===== config.mk =====
export PLATFORM = asap7
export DESIGN_NAME = fetch_queue
export DESIGN_NICKNAME = d
export VERILOG_FILES = /design/src/rtl/fetch_queue.sv
export SDC_FILE = /design/constraint.sdc
export NUM_CORES = 1
export LEC_CHECK = 0
export ABC_CLOCK_PERIOD_IN_PS = 1290
export BUFFER_PORTS_ARGS = -buffer_cell BUFx2_ASAP7_75t_R
export CAP_MARGIN = 20
export CORE_UTILIZATION = 30
export CORNER = WC
export CTS_BUF_LIST = BUFx4_ASAP7_75t_R
export CTS_CLUSTER_DIAMETER = 8
export CTS_CLUSTER_SIZE = 28
export DETAILED_ROUTE_END_ITERATION = 10
export PLACE_DENSITY = 0.51
export SLEW_MARGIN = 10
export SYNTH_ARGS = -nofsm -noshare
export SYNTH_HDL_FRONTEND = slang
export SYNTH_SLANG_ARGS = --single-unit

===== constraint.sdc =====
# times in ps, capacitances in fF
create_clock -name clk -period 1290 [get_ports clk]
set_input_delay 258 -clock clk [delete_from_list [all_inputs] [get_ports clk]]
set_output_delay 258 -clock clk [all_outputs]
set_load 2 [all_outputs]

===== src/rtl/fetch_queue.sv =====
// fetch_queue: circular instruction queue between fetch and decode.
// Each entry holds one 64-bit {pc, instr} pair.
// Fetch can push one or two entries per cycle. Decode can pop one or two
// from the head, strictly in order.
// Optional feature macro: FETCHQ_PERF_EN builds the queue-empty (starvation)
// cycle counter. When it is undefined, perf_starve_cnt is tied to zero.
`timescale 1ns/1ps
module fetch_queue #(
   parameter int DEPTH = 8
) (
   input  logic        clk,
   input  logic        rst_n,
   input  logic        in_valid,
   input  logic        in_b_valid,
   input  logic [31:0] in_pc,
   input  logic [31:0] in_instr_a,
   input  logic [31:0] in_instr_b,
   output logic        in_ready,
   output logic        out_a_valid,
   output logic        out_b_valid,
   output logic [31:0] out_a_instr,
   output logic [31:0] out_a_pc,
   output logic [31:0] out_b_instr,
   output logic [31:0] out_b_pc,
   input  logic        id_take_a,
   input  logic        id_take_b,
   input  logic        flush,
   output logic [31:0] perf_starve_cnt
);

   localparam int AW = $clog2(DEPTH);
   localparam int CW = AW + 1;
   localparam logic [CW-1:0] READY_MAX = CW'(DEPTH - 2);
   localparam logic [CW-1:0] CNT_ONE   = CW'(1);
   localparam logic [CW-1:0] CNT_TWO   = CW'(2);
   localparam logic [AW-1:0] PTR_ONE   = AW'(1);

   logic [AW-1:0] head_q, head_d;
   logic [AW-1:0] tail_q, tail_d;
   logic [CW-1:0] count_q, count_d;

   logic [63:0]   entry_mem [DEPTH];

   logic          push_en;
   logic [1:0]    push_n;
   logic          take_a_ok;
   logic          take_b_ok;
   logic [1:0]    pop_n;
   logic [AW-1:0] wr_b_idx;
   logic [AW-1:0] rd_b_idx;

   // Handshake and take qualification. Every term depends only on registered
   // count and the inputs, so in_ready never sees a path from take or flush.
   always_comb begin
      in_ready  = (count_q <= READY_MAX);
      push_en   = in_valid && in_ready && !flush;
      push_n    = 2'd0;
      if (push_en) begin
         push_n = in_b_valid ? 2'd2 : 2'd1;
      end
      take_a_ok = id_take_a && (count_q >= CNT_ONE);
      take_b_ok = take_a_ok && id_take_b && (count_q >= CNT_TWO);
      pop_n     = {1'b0, take_a_ok} + {1'b0, take_b_ok};
      wr_b_idx  = tail_q + PTR_ONE;
      rd_b_idx  = head_q + PTR_ONE;
   end

   // Next pointer/count values. Flush overrides any push or pop in the same
   // cycle. Pointers wrap naturally because DEPTH is a power of two.
   always_comb begin
      head_d  = head_q;
      tail_d  = tail_q;
      count_d = count_q;
      if (flush) begin
         head_d  = '0;
         tail_d  = '0;
         count_d = '0;
      end else begin
         head_d  = head_q + AW'(pop_n);
         tail_d  = tail_q + AW'(push_n);
         count_d = count_q + CW'(push_n) - CW'(pop_n);
      end
   end

   // Pointer and occupancy registers. Reset takes priority over flush.
   always_ff @(posedge clk) begin
      if (!rst_n) begin
         head_q  <= '0;
         tail_q  <= '0;
         count_q <= '0;
      end else begin
         head_q  <= head_d;
         tail_q  <= tail_d;
         count_q <= count_d;
      end
   end

   // Entry storage. It is not reset, because entries outside [head, head+count) are never observed as valid.
   always_ff @(posedge clk) begin
      if (push_en) begin
         entry_mem[tail_q] <= {in_pc, in_instr_a};
         if (in_b_valid) begin
            entry_mem[wr_b_idx] <= {in_pc + 32'd4, in_instr_b};
         end
      end
   end

   // Head and head+1 are presented combinationally to decode.
   always_comb begin
      out_a_valid = (count_q >= CNT_ONE);
      out_b_valid = (count_q >= CNT_TWO);
      {out_a_pc, out_a_instr} = entry_mem[head_q];
      {out_b_pc, out_b_instr} = entry_mem[rd_b_idx];
   end

`ifdef FETCHQ_PERF_EN
   logic [31:0] starve_cnt_q, starve_cnt_d;

   // Starvation counter. It counts each cycle the queue is empty and saturates at all-ones.
   always_comb begin
      starve_cnt_d = starve_cnt_q;
      if ((count_q == '0) && (starve_cnt_q != 32'hFFFF_FFFF)) begin
         starve_cnt_d = starve_cnt_q + 32'd1;
      end
   end

   // Starvation counter register, cleared only by reset.
   always_ff @(posedge clk) begin
      if (!rst_n) begin
         starve_cnt_q <= '0;
      end else begin
         starve_cnt_q <= starve_cnt_d;
      end
   end

   assign perf_starve_cnt = starve_cnt_q;
`else
   assign perf_starve_cnt = 32'd0;
`endif

endmodule


; ---- After elaboration in Yosys (flattened, before gate mapping)
; Memory sizes are Yosys's and may differ from the RTL's. A register that Yosys moved wholly into a read port is not among the register bits.
; Cells that the tools add are included.
[classes]
n_addsub = 8
mul = 0
div_mod_pow = 0
order_cmp = 3
eq_ne = 0
n_shift = 0
muxes = 8
bitwise = 1
reduce_logical = 7
[ops]
columns = op, count
row1 = $add A32 B3 Y32 const B, 1
row2 = $add A3 B1 Y3 const B, 2
row3 = $add A3 B2 Y3, 2
row4 = $logic_and A1 B1 Y1, 5
row5 = $mux W1, 5
row6 = $add A4 B2 Y4, 1
row7 = $ge A4 B1 Y1 const B, 1
row8 = $ge A4 B2 Y1 const B, 1
row9 = $le A4 B3 Y1 const B, 1
row10 = $mux W2, 2
row11 = $sub A4 B2 Y4, 1
row12 = $mux W3, 1
row13 = $add A1 B1 Y2, 1
row14 = $reduce_or A2 Y1, 1
row15 = $logic_not A1 Y1, 1
row16 = $not A1 Y1, 1
[totals]
reg_bits = 10
latchBits = 0
ram_bits = 512
rom_bits = 0
input_bits = 103
out_inout_bits = 163
memories = 1
[memory_table]
columns = name, depth, width, rd, rd_clocked_by_memory_dff, wr, line_no
row1 = entry_mem, 8, 64, 2, 1, 2, 42  ; logic [63:0] entry_mem [DEPTH];

; ---- Logic depth before layout (Yosys ltp)
; Gate-level depths: netlist of run 1.
[depth]
depth_word = 7
mapped_depth = 14

; ---- Worst setup path after synthesis of run 1
; Ideal clock, no wire load.
[synth_timing]
kind = input to register
from = input in_valid
to = register count_q[2]
setup_time_ps = 28.1
arrival_time_ps = 796.8
t_required_ps = 1261.9
slack_ps = 465.1
path_stages = 12
path_buffers = 4
cell_sequence = BUFx3 -> AND3x4 -> BUFx12f -> BUFx3 -> BUFx2 -> NAND2x1 -> FAx1 -> INVx1 -> FAx1 -> XNOR2x2 -> XNOR2x2 -> AND2x2
[synth_via]
elab_chain_len = 5
[synth_rtl]
columns = item, line_no
row1 = "start, declared", 13  ; input logic in_valid,
row2 = $logic_and A1 B1 Y1 (2 in series), 56  ; push_en = in_valid && in_ready && !flush;
row3 = $mux W2, 58  ; if (push_en) begin
row4 = $add A4 B2 Y4, 81  ; count_d = count_q + CW'(push_n) - CW'(pop_n);
row5 = $sub A4 B2 Y4, 81
row6 = "end signal, assigned", 94  ; count_q <= count_d;
row7 = "end, declared", 40  ; logic [CW-1:0] count_q, count_d;
; Every way passes these cells.
; A chain may end at the register's enable or synchronous reset.

; ---- Worst setup path after layout of run 1
[layout_timing]
from = register head_q[1]
to = output out_b_pc[15]
[layout_via]
elab_chain_len = 2
[layout_rtl]
columns = item, line_no
row1 = "start, declared", 38  ; logic [AW-1:0] head_q, head_d;
row2 = "start signal, assigned", 88  ; head_q <= '0;
row3 = "start signal, assigned", 92  ; head_q <= head_d;
row4 = $add A3 B1 Y3, 65  ; rd_b_idx = head_q + PTR_ONE;
row5 = $mem_v2 Z8 W64, -
row6 = "end, declared", 24  ; output logic [31:0] out_b_pc,
; Every way passes these cells.

==> summary.md, run 1 <==
| Metric | Value |
|---|---|
| M3 usage in global routing | 0.215 |
| Clk slew on worst S/H paths | 46 ps |
| Setup Skew | 26.6 ps |
| Htree depth | 2 |
| Status | completed |
| Max Root-Sink Buffers | 3 |
| Most frequent cells in the layout | AO21x1, NAND2x1, DFFHQNx1, INVx1, OA21x2 |
| Global placer's final weighted congestion | 0.569 |
| CP peak stage delay | 211 ps |
| Cells after Synth | 4228 |
| Yosys reg bits | 522 |
| Max-cap violations | 0 |
| Synth-to-Final Area Change | 3.06% |
| Part of the power in the clock network | 0.256 |
| R2R Setup Slk | 389 ps |
| GR Overflow Total | 0 |
| WP data arrival | 982 ps |
| Final Cell Area | 510 µm² |
| Buf+Inv Stages, Crit Path | 3 |
| CP required | 1032 ps |
| Gate power share | 0.298 |
| Post-synthesis compound-gate area fraction | 0.371 |
| WL final | 17700 µm |
| Row Count | 150 |
| Simple-Gate Fraction of Synth Area | 0.191 |
| First drt pass iteration count | 5 |
| Fmax | 0.807 GHz |
| PwrDens | 2080 mW/mm² |
| R2r worst-path depth | 7 |
| # resized after CTS | 0 |
| Final hold slack | 80.0 ps |
| Crit path launch type | flip-flop |
| Distinct cells, synth | 49 |
| Switching share of power | 0.337 |
| Port buffer count | 233 |
| Vias in the first global route | 35500 |
| Clock sink count | 522 |
| Placeable Area | 0.00164 mm² |
| Most Used Layer, Global Route | M2 |
| Crit path depth | 7 |
| FILL cells | 7845 |
| Synth warn | 1 |
| Worst vdd ir | 0.755 mV |
| First-pass GRT wire length | 24300 µm |
| Die X-Extent | 42.6 µm |
| Total GRT Usage | 0.111 |
| Reg power frac | 0.446 |
| M2 usage | 0.271 |
| Crit-path cells | BUFx5 -> BUFx5 -> NOR2x1 -> AO21x1 -> AO21x1 -> OA21x2 -> BUFx2 |
| Synth Cell Area | 495 µm² |
| Minimum clock period | 1240 ps |
| Final Setup Violations | 0 |
| Setup bufs post-CTS | 0 |
| DP Area | 493 µm² |
| Tcrit/Tclk final | 0.961 |
| Fraction of layout cells with a size suffix above 1 | 0.323 |
| Reg2reg start | tail_q[2]$_SDFF_PP0_ |
| Pint | 696 µW |
| Combinational family with the most area after synthesis | compound AO/OA/AOI/OAI gates |
| Worst Setup End Kind | primary output |
| Die ar. | 0.00182 mm² |
| Hold Vio Cnt, Final | 0 |
| IO Count | 266 |
| DR vias/cell | 9.42 |
| Cts bufs inserted | 58 |
| Overall die height | 42.6 µm |
| Crit Path Category | flip-flop to primary output |
| Avg Synthesized Cell Area | 0.117 µm² |
| Adder-cell area share of the yosys netlist | 0.000825 |
| Post-route ant nets | 0 |
| Worst Tran Pin Value | 278 ps |
| Cts hold-fix bufs | 0 |
| CP max-delay cell | DFFHQNx3 |
| RR Endpoint | entry_mem[5][49]$_DFFE_PP_ |
| CP top delay family | buffers and inverters |
| Vias | 43000 |
| CTS tree | done |
| Commonest non-fill, non-tap cell in the layout | AO21x1 |
| # diodes | 0 |
| Final setup TNS | 0 ps |
| Starting Density | 0.301 |
| Layout Nets | 4243 |
| Hold crit path type | flip-flop to flip-flop |
| Rel. slew slack | 0.131 |
| Sequential-to-total area share from yosys stat | 0.308 |
| Final slew viol count | 0 |
| Static Leakage | 6.34 µW |
| Initial DRC Count | 971 |
| Avg WL per Cell | 3.88 µm |
| Post-DP HPWL | 10400 µm |
| Crit path launch | head_q[1]$_SDFF_PP0_ |
| M4 Track Usage GR | 0.0345 |
| Worst Path Max Fanout | 73 |
| # DRC | 0 |
| Worst setup endpoint | out_b_pc[15] |
| Largest net degree at the start of global routing | 97 |
| Xor-xnor portion of the synthesized cell area | 0.0178 |
| P_sw | 358 µW |
| Worst-Skew Late Latency | 189 ps |
| RSZ-0062 raised after global routing | no |
| Clock Root Buffer | BUFx4 |
| Finished Core Util | 0.311 |
layer usage:
layer,share of wire,wire (µm),vias up
M7,0.00028,5,-
M6,0.00062,11,4
M5,0.031,550,15
M4,0.12,2140,366
M3,0.45,8060,3327
M2,0.39,6950,24400
M1,-,-,14800
logic make-up after synthesis:
logic type	after synthesis
and+or+nand+nor	1037
DFF	522
AOI/OAI and AO/OA	1732
buffers and inverters	879
adders and majority gates	2
xor gates and xnor gates	55
other	1
metrics by stage:
step / total power (µW) / setup slack (ps) / instances
3_3_place_gp: 803 / 283 / 4454
3_5_place_dp: 803 / 274 / 4454
6_report: 1060 / 50.1 / 4564
2_1_floorplan: 736 / 465 / 4259
5_1_grt: 1090 / 17.9 / 4564
4_1_cts: 1060 / 75.4 / 4564
cell usage after synthesis, drive strengths merged:
library cell,count,share of area
OR2,38,0.0067
NAND3,5,0.0024
AOI211,11,0.0039
OAI21,24,0.0057
AO21,634,0.11
TIELO,1,0.000088
OR5,9,0.0021
AND2,49,0.0089
NOR3,1,0.00032
XNOR2,37,0.012
OA31,6,0.0027
OA22,9,0.0027
OAI22,72,0.021
NOR2,30,0.0053
OA21,367,0.076
AND5,22,0.0059
OA221,1,0.00047
AOI221,1,0.00041
AND3,145,0.026
AOI22,3,0.00088
AO31,2,0.00094
OA211,343,0.081
OR4,9,0.0019
AOI21,21,0.0049
NAND2,530,0.094
INV,382,0.034
AO32,206,0.049
BUF,497,0.078
AND4,72,0.015
AO222,4,0.0014
AO211,1,0.00047
DFFHQN,522,0.31
AO22,13,0.0035
XOR2,18,0.0058
OR3,127,0.022
FA,2,0.00082
AO221,14,0.0041
layout make-up:
class | instances | area [µm²] | area share
Inverter | 382 | 16.9 | 0.0330
Multi-Input combinational cell | 2826 | 288 | 0.564
Sequential cell | 522 | 152 | 0.299
Clock inverter | 51 | 10.6 | 0.0208
Tie cell | 32 | 1.40 | 0.00274
Timing Repair Buffer | 316 | 24.4 | 0.0478
Clock buffer | 59 | 6.02 | 0.0118
Tap cell | 376 | 11.0 | 0.0215
sequential cells by signal, summed over array words and instances (netlist names):
name	count
count_q	4
entry_mem	512
tail_q	3
head_q	3
worst min-delay path by stage:
stage	startpoint	endpoint	slack, ps	depth (start not counted)
3_5_place_dp	entry_mem[5][43]$_DFFE_PP_	entry_mem[5][43]$_DFFE_PP_	79	1
2_1_floorplan	entry_mem[5][43]$_DFFE_PP_	entry_mem[5][43]$_DFFE_PP_	76	1
5_1_grt	entry_mem[5][43]$_DFFE_PP_	entry_mem[5][43]$_DFFE_PP_	82	1
6_report	entry_mem[3][43]$_DFFE_PP_	entry_mem[3][43]$_DFFE_PP_	80	1
4_1_cts	entry_mem[5][43]$_DFFE_PP_	entry_mem[5][43]$_DFFE_PP_	80	1
3_3_place_gp	entry_mem[3][43]$_DFFE_PP_	entry_mem[3][43]$_DFFE_PP_	79	1
power by group through the flow:
| stage | sequential [µW] | combinational [µW] | clock, µW |
|---|---|---|---|
| final | 473 | 316 | 272 |
| after detailed placement | 489 | 314 | 0 |
| after global placement | 489 | 314 | 0 |
| after CTS | 473 | 315 | 272 |
| after global routing | 475 | 330 | 287 |
| after floorplan | 484 | 252 | 0 |
Power figures use the tool's default switching activity.
==> inputs of run 2 (changes only) <==
--- a/config.mk
+++ b/config.mk
@@ -5,6 +5,7 @@
 export SDC_FILE = /design/constraint.sdc
 export NUM_CORES = 1
 export LEC_CHECK = 0
+export ABC_AREA = 1
 export ABC_CLOCK_PERIOD_IN_PS = 1290
 export BUFFER_PORTS_ARGS = -buffer_cell BUFx2_ASAP7_75t_R
 export CAP_MARGIN = 20
==> constraint.sdc (replaced) <==
# times in ps, capacitances in fF
create_clock -name clk -period 1290 [get_ports clk]
set_input_delay 193.5 -clock clk [delete_from_list [all_inputs] [get_ports clk]]
set_output_delay 193.5 -clock clk [all_outputs]
set_load 2 [all_outputs]
==> summary.md, run 2 <==
| Metric | Value |
|---|---|
| Hold crit path type | input port to flip-flop |
| Leading post-synthesis cells by cell area | DFFHQNx1, AO21x1, OAI21x1 |
| Yosys top cell area share | 0.324 (+0.0167) |
| Global placer's final weighted congestion | 0.566 (-0.58%) |
| P_sw | 331 µW (-7.5%) |
| Avg WL per Cell | 3.80 µm (-2.2%) |
| Cells after Synth | 3962 (-6.3%) |
| # resized after CTS | 0 (unchanged) |
| Die X-Extent | 41.6 µm (-2.5%) |
| DP Area | 474 µm² (-4.0%) |
| Largest net degree at the start of global routing | 106 (+9.3%) |
| Starting Density | 0.301 (about the same) |
| PwrDens | 2020 mW/mm² (-2.7%) |
| Static Leakage | 6.10 µW (-3.8%) |
| Post-DP HPWL | 9590 µm (-8.2%) |
| Distinct cells, synth | 34 (-31%) |
| Synth Flop Type | DFFHQNx1 |
| Yosys reg bits | 522 (unchanged) |
| Post-route ant nets | 0 (unchanged) |
| Vias in the first global route | 32800 (-7.6%) |
| Avg Synthesized Cell Area | 0.118 µm² (+1.2%) |
| Worst Path Max Fanout | 54 (-26%) |
| Setup Skew | 21.8 ps (-4.87 ps) |
| IO Count | 266 (unchanged) |
| Crit-path cells | AND2x2 -> NOR2x1 -> BUFx3 -> OA211x2 -> OA22x2 -> BUFx2 |
| WP data arrival | 955 ps (-26 ps) |
| First drt pass iteration count | 5 (unchanged) |
| Part of the power in the clock network | 0.252 (-0.004) |
| Total GRT Usage | 0.109 (-0.00185) |
| Clock sink count | 522 (unchanged) |
| CP max-delay cell | DFFHQNx3 |
| GR Overflow Total | 0 (unchanged) |
| Leading area contributor after synthesis | DFFHQNx1 |
| Final setup TNS | 0 ps (unchanged) |
| Synth cell count leaders | AO21x1, DFFHQNx1, INVx1 |
| Htree depth | 2 (unchanged) |
| Die ar. | 0.00173 mm² (-4.9%) |
| Hold Path Stages | 2 (+1) |
| Final Setup Violations | 0 (unchanged) |
| Placeable Area | 0.00156 mm² (-5.1%) |
| Port buffer count | 233 (unchanged) |
| CP required | 1097 ps (+65 ps) |
| Max reg flops | 512 (unchanged) |
| CP peak stage delay | 192 ps (-18 ps) |
| Reg with most FFs | entry_mem |
| Worst vdd ir | 0.670 mV (-11%) |
| First-pass GRT wire length | 22600 µm (-7.0%) |
| Cts hold-fix bufs | 0 (unchanged) |
| Worst-Skew Late Latency | 182 ps (-7 ps) |
| Setup bufs post-CTS | 0 (unchanged) |
| Crit path launch type | flip-flop |
| Fraction of registers with async set/reset | 0 (unchanged) |
| Synth warn | 1 (unchanged) |
| RSZ-0062 raised after global routing | no |
| Max Root-Sink Buffers | 3 (unchanged) |
| Fraction of layout cells with a size suffix above 1 | 0.277 (-0.0463) |
| CTS tree | done |
| Final slew viol count | 0 (unchanged) |
| DR vias/cell | 9.12 (-3.1%) |
| # diodes | 0 (unchanged) |
| Commonest non-fill, non-tap cell in the layout | AO21x1 |
| Rel. slew slack | 0.146 (+0.0153) |
| Gate power share | 0.271 (-0.027) |
| Final Cell Area | 489 µm² (-4.2%) |
| Cts bufs inserted | 48 (-17%) |
| Layout Nets | 4026 (-5.1%) |
| Most frequent cells in the layout | AO21x1, DFFHQNx1, INVx1, OAI21x1, BUFx2 |
| Worst Setup End Kind | primary output |
| Clock Root Buffer | BUFx4 |
| Row Count | 146 (-2.7%) |
| Pint | 652 µW (-6.4%) |
| Synth-to-Final Area Change | 4.11% |
| Fmax | 0.870 GHz (+7.9%) |
| Top Registers | entry_mem (512), count_q (4) |
| Max-cap violations | 0 (unchanged) |
| Switching share of power | 0.335 (-0.00287) |
| Initial DRC Count | 1169 (+20%) |
| Synth Cell Area | 469 µm² (-5.1%) |
| Hold Vio Cnt, Final | 0 (unchanged) |
| Clk slew on worst S/H paths | 62 ps (+16 ps) |
| Minimum clock period | 1149 ps (-91.0 ps) |
| Vias | 39500 (-8.1%) |
| Crit Path Category | flip-flop to primary output |
| R2r worst-path depth | 10 (+3) |
| Status | completed |
| Dpl cells | 4235 (-4.9%) |
| # DRC | 0 (unchanged) |
| Sequential-to-total area share from yosys stat | 0.324 (+0.0167) |
| Reg power frac | 0.477 (+0.031) |
| Cell Count, Final, Fillers Out | 4326 (-5.2%) |
| Tcrit/Tclk final | 0.891 (-0.0705) |
| WL final | 16400 µm (-7.3%) |
| Worst Tran Pin Value | 273 ps (-4.91 ps) |
| Count leader, synth | AO21x1 |
| Overall die height | 41.6 µm (-2.5%) |
-- run 2: cell types whose count changed in the layout (fill, tap and decap cells not counted), moves of 118 or more --
cell,before,now
AO21x1,602,853
OAI21x1,24,306
AO221x1,14,206
AND2x2,47,209
AO32x1,206,34
NAND2x1,529,117
OA211x2,343,225
OA21x2,367,185
-- run 2: area by class of cell --
cell class                      instances  area [µm²]
Fill cell                            7312        1070
Tie cell                               32        1.40
Clock inverter                         41        9.43
Sequential cell                       522         152
Timing Repair Buffer                  301        24.0
Tap cell                              366        10.7
Inverter                              497        22.2
Multi-Input combinational cell       2519         264
Clock buffer                           48        4.90
-- run 2: cells by family (layout without fill, tap and decap cells) --
logic type / after synthesis / count (layout) / share of synthesized area
AOI/OAI and AO/OA: 1984 / 1984 / 0.454
DFF: 522 / 522 / 0.324
xor gates and xnor gates: 22 / 22 / 0.00752
and+or+nand+nor: 511 / 511 / 0.100
other: 1 / 32 / 0.0000932
buffers and inverters: 920 / 887 / 0.114
adders and majority gates: 2 / 2 / 0.000870
-- run 2: power groups by stage --
stage	sequential [µW]	combinational (µW)	clock, µW
final	472	268	249
after global routing	474	281	264
after CTS	472	269	251
after detailed placement	488	268	0
after global placement	488	268	0
after floorplan	484	208	0
-- run 2: layer usage --
metal	routed length, µm	global-route usage	part of all wire	up-vias
M1	-	-	-	13800
M2	6460	0.266	0.39	22400
M3	7740	0.219	0.47	2985
M4	1770	0.0266	0.11	303
M5	449	0.0201	0.027	6
M6	1	0	0.000061	2
M7	4	0.000257	0.00024	-
-- run 2: worst paths after layout --
path                              startpoint                    endpoint  slack (ps)
setup / recovery        head_q[1]$_SDFF_PP0_             out_b_instr[22]         141
hold / removal                         rst_n       count_q[1]$_SDFF_PP0_          36
setup reg to reg       count_q[0]$_SDFF_PP0_  entry_mem[2][47]$_DFFE_PP_         423
hold reg to reg   entry_mem[1][25]$_DFFE_PP_  entry_mem[1][25]$_DFFE_PP_          75
-- run 2: through the flow --
step                       util  power [µW]  hold WS, ps  setup WS (ps)
after floorplan               -         692         73.0            664
after CTS                 0.313         992         19.3            153
after detailed placement  0.304         756         75.4            372
final                     0.314         989         36.0            141
after global routing      0.314        1020         12.6            109
after global placement    0.304         757         74.5            379
-- run 2: critical path, delay by kind of cell (launching register included) --
kind / cells / cell delay, ps
compound gates: 2 / 152
simple gates: 2 / 243
buf+inv: 2 / 156
flops: 1 / 192
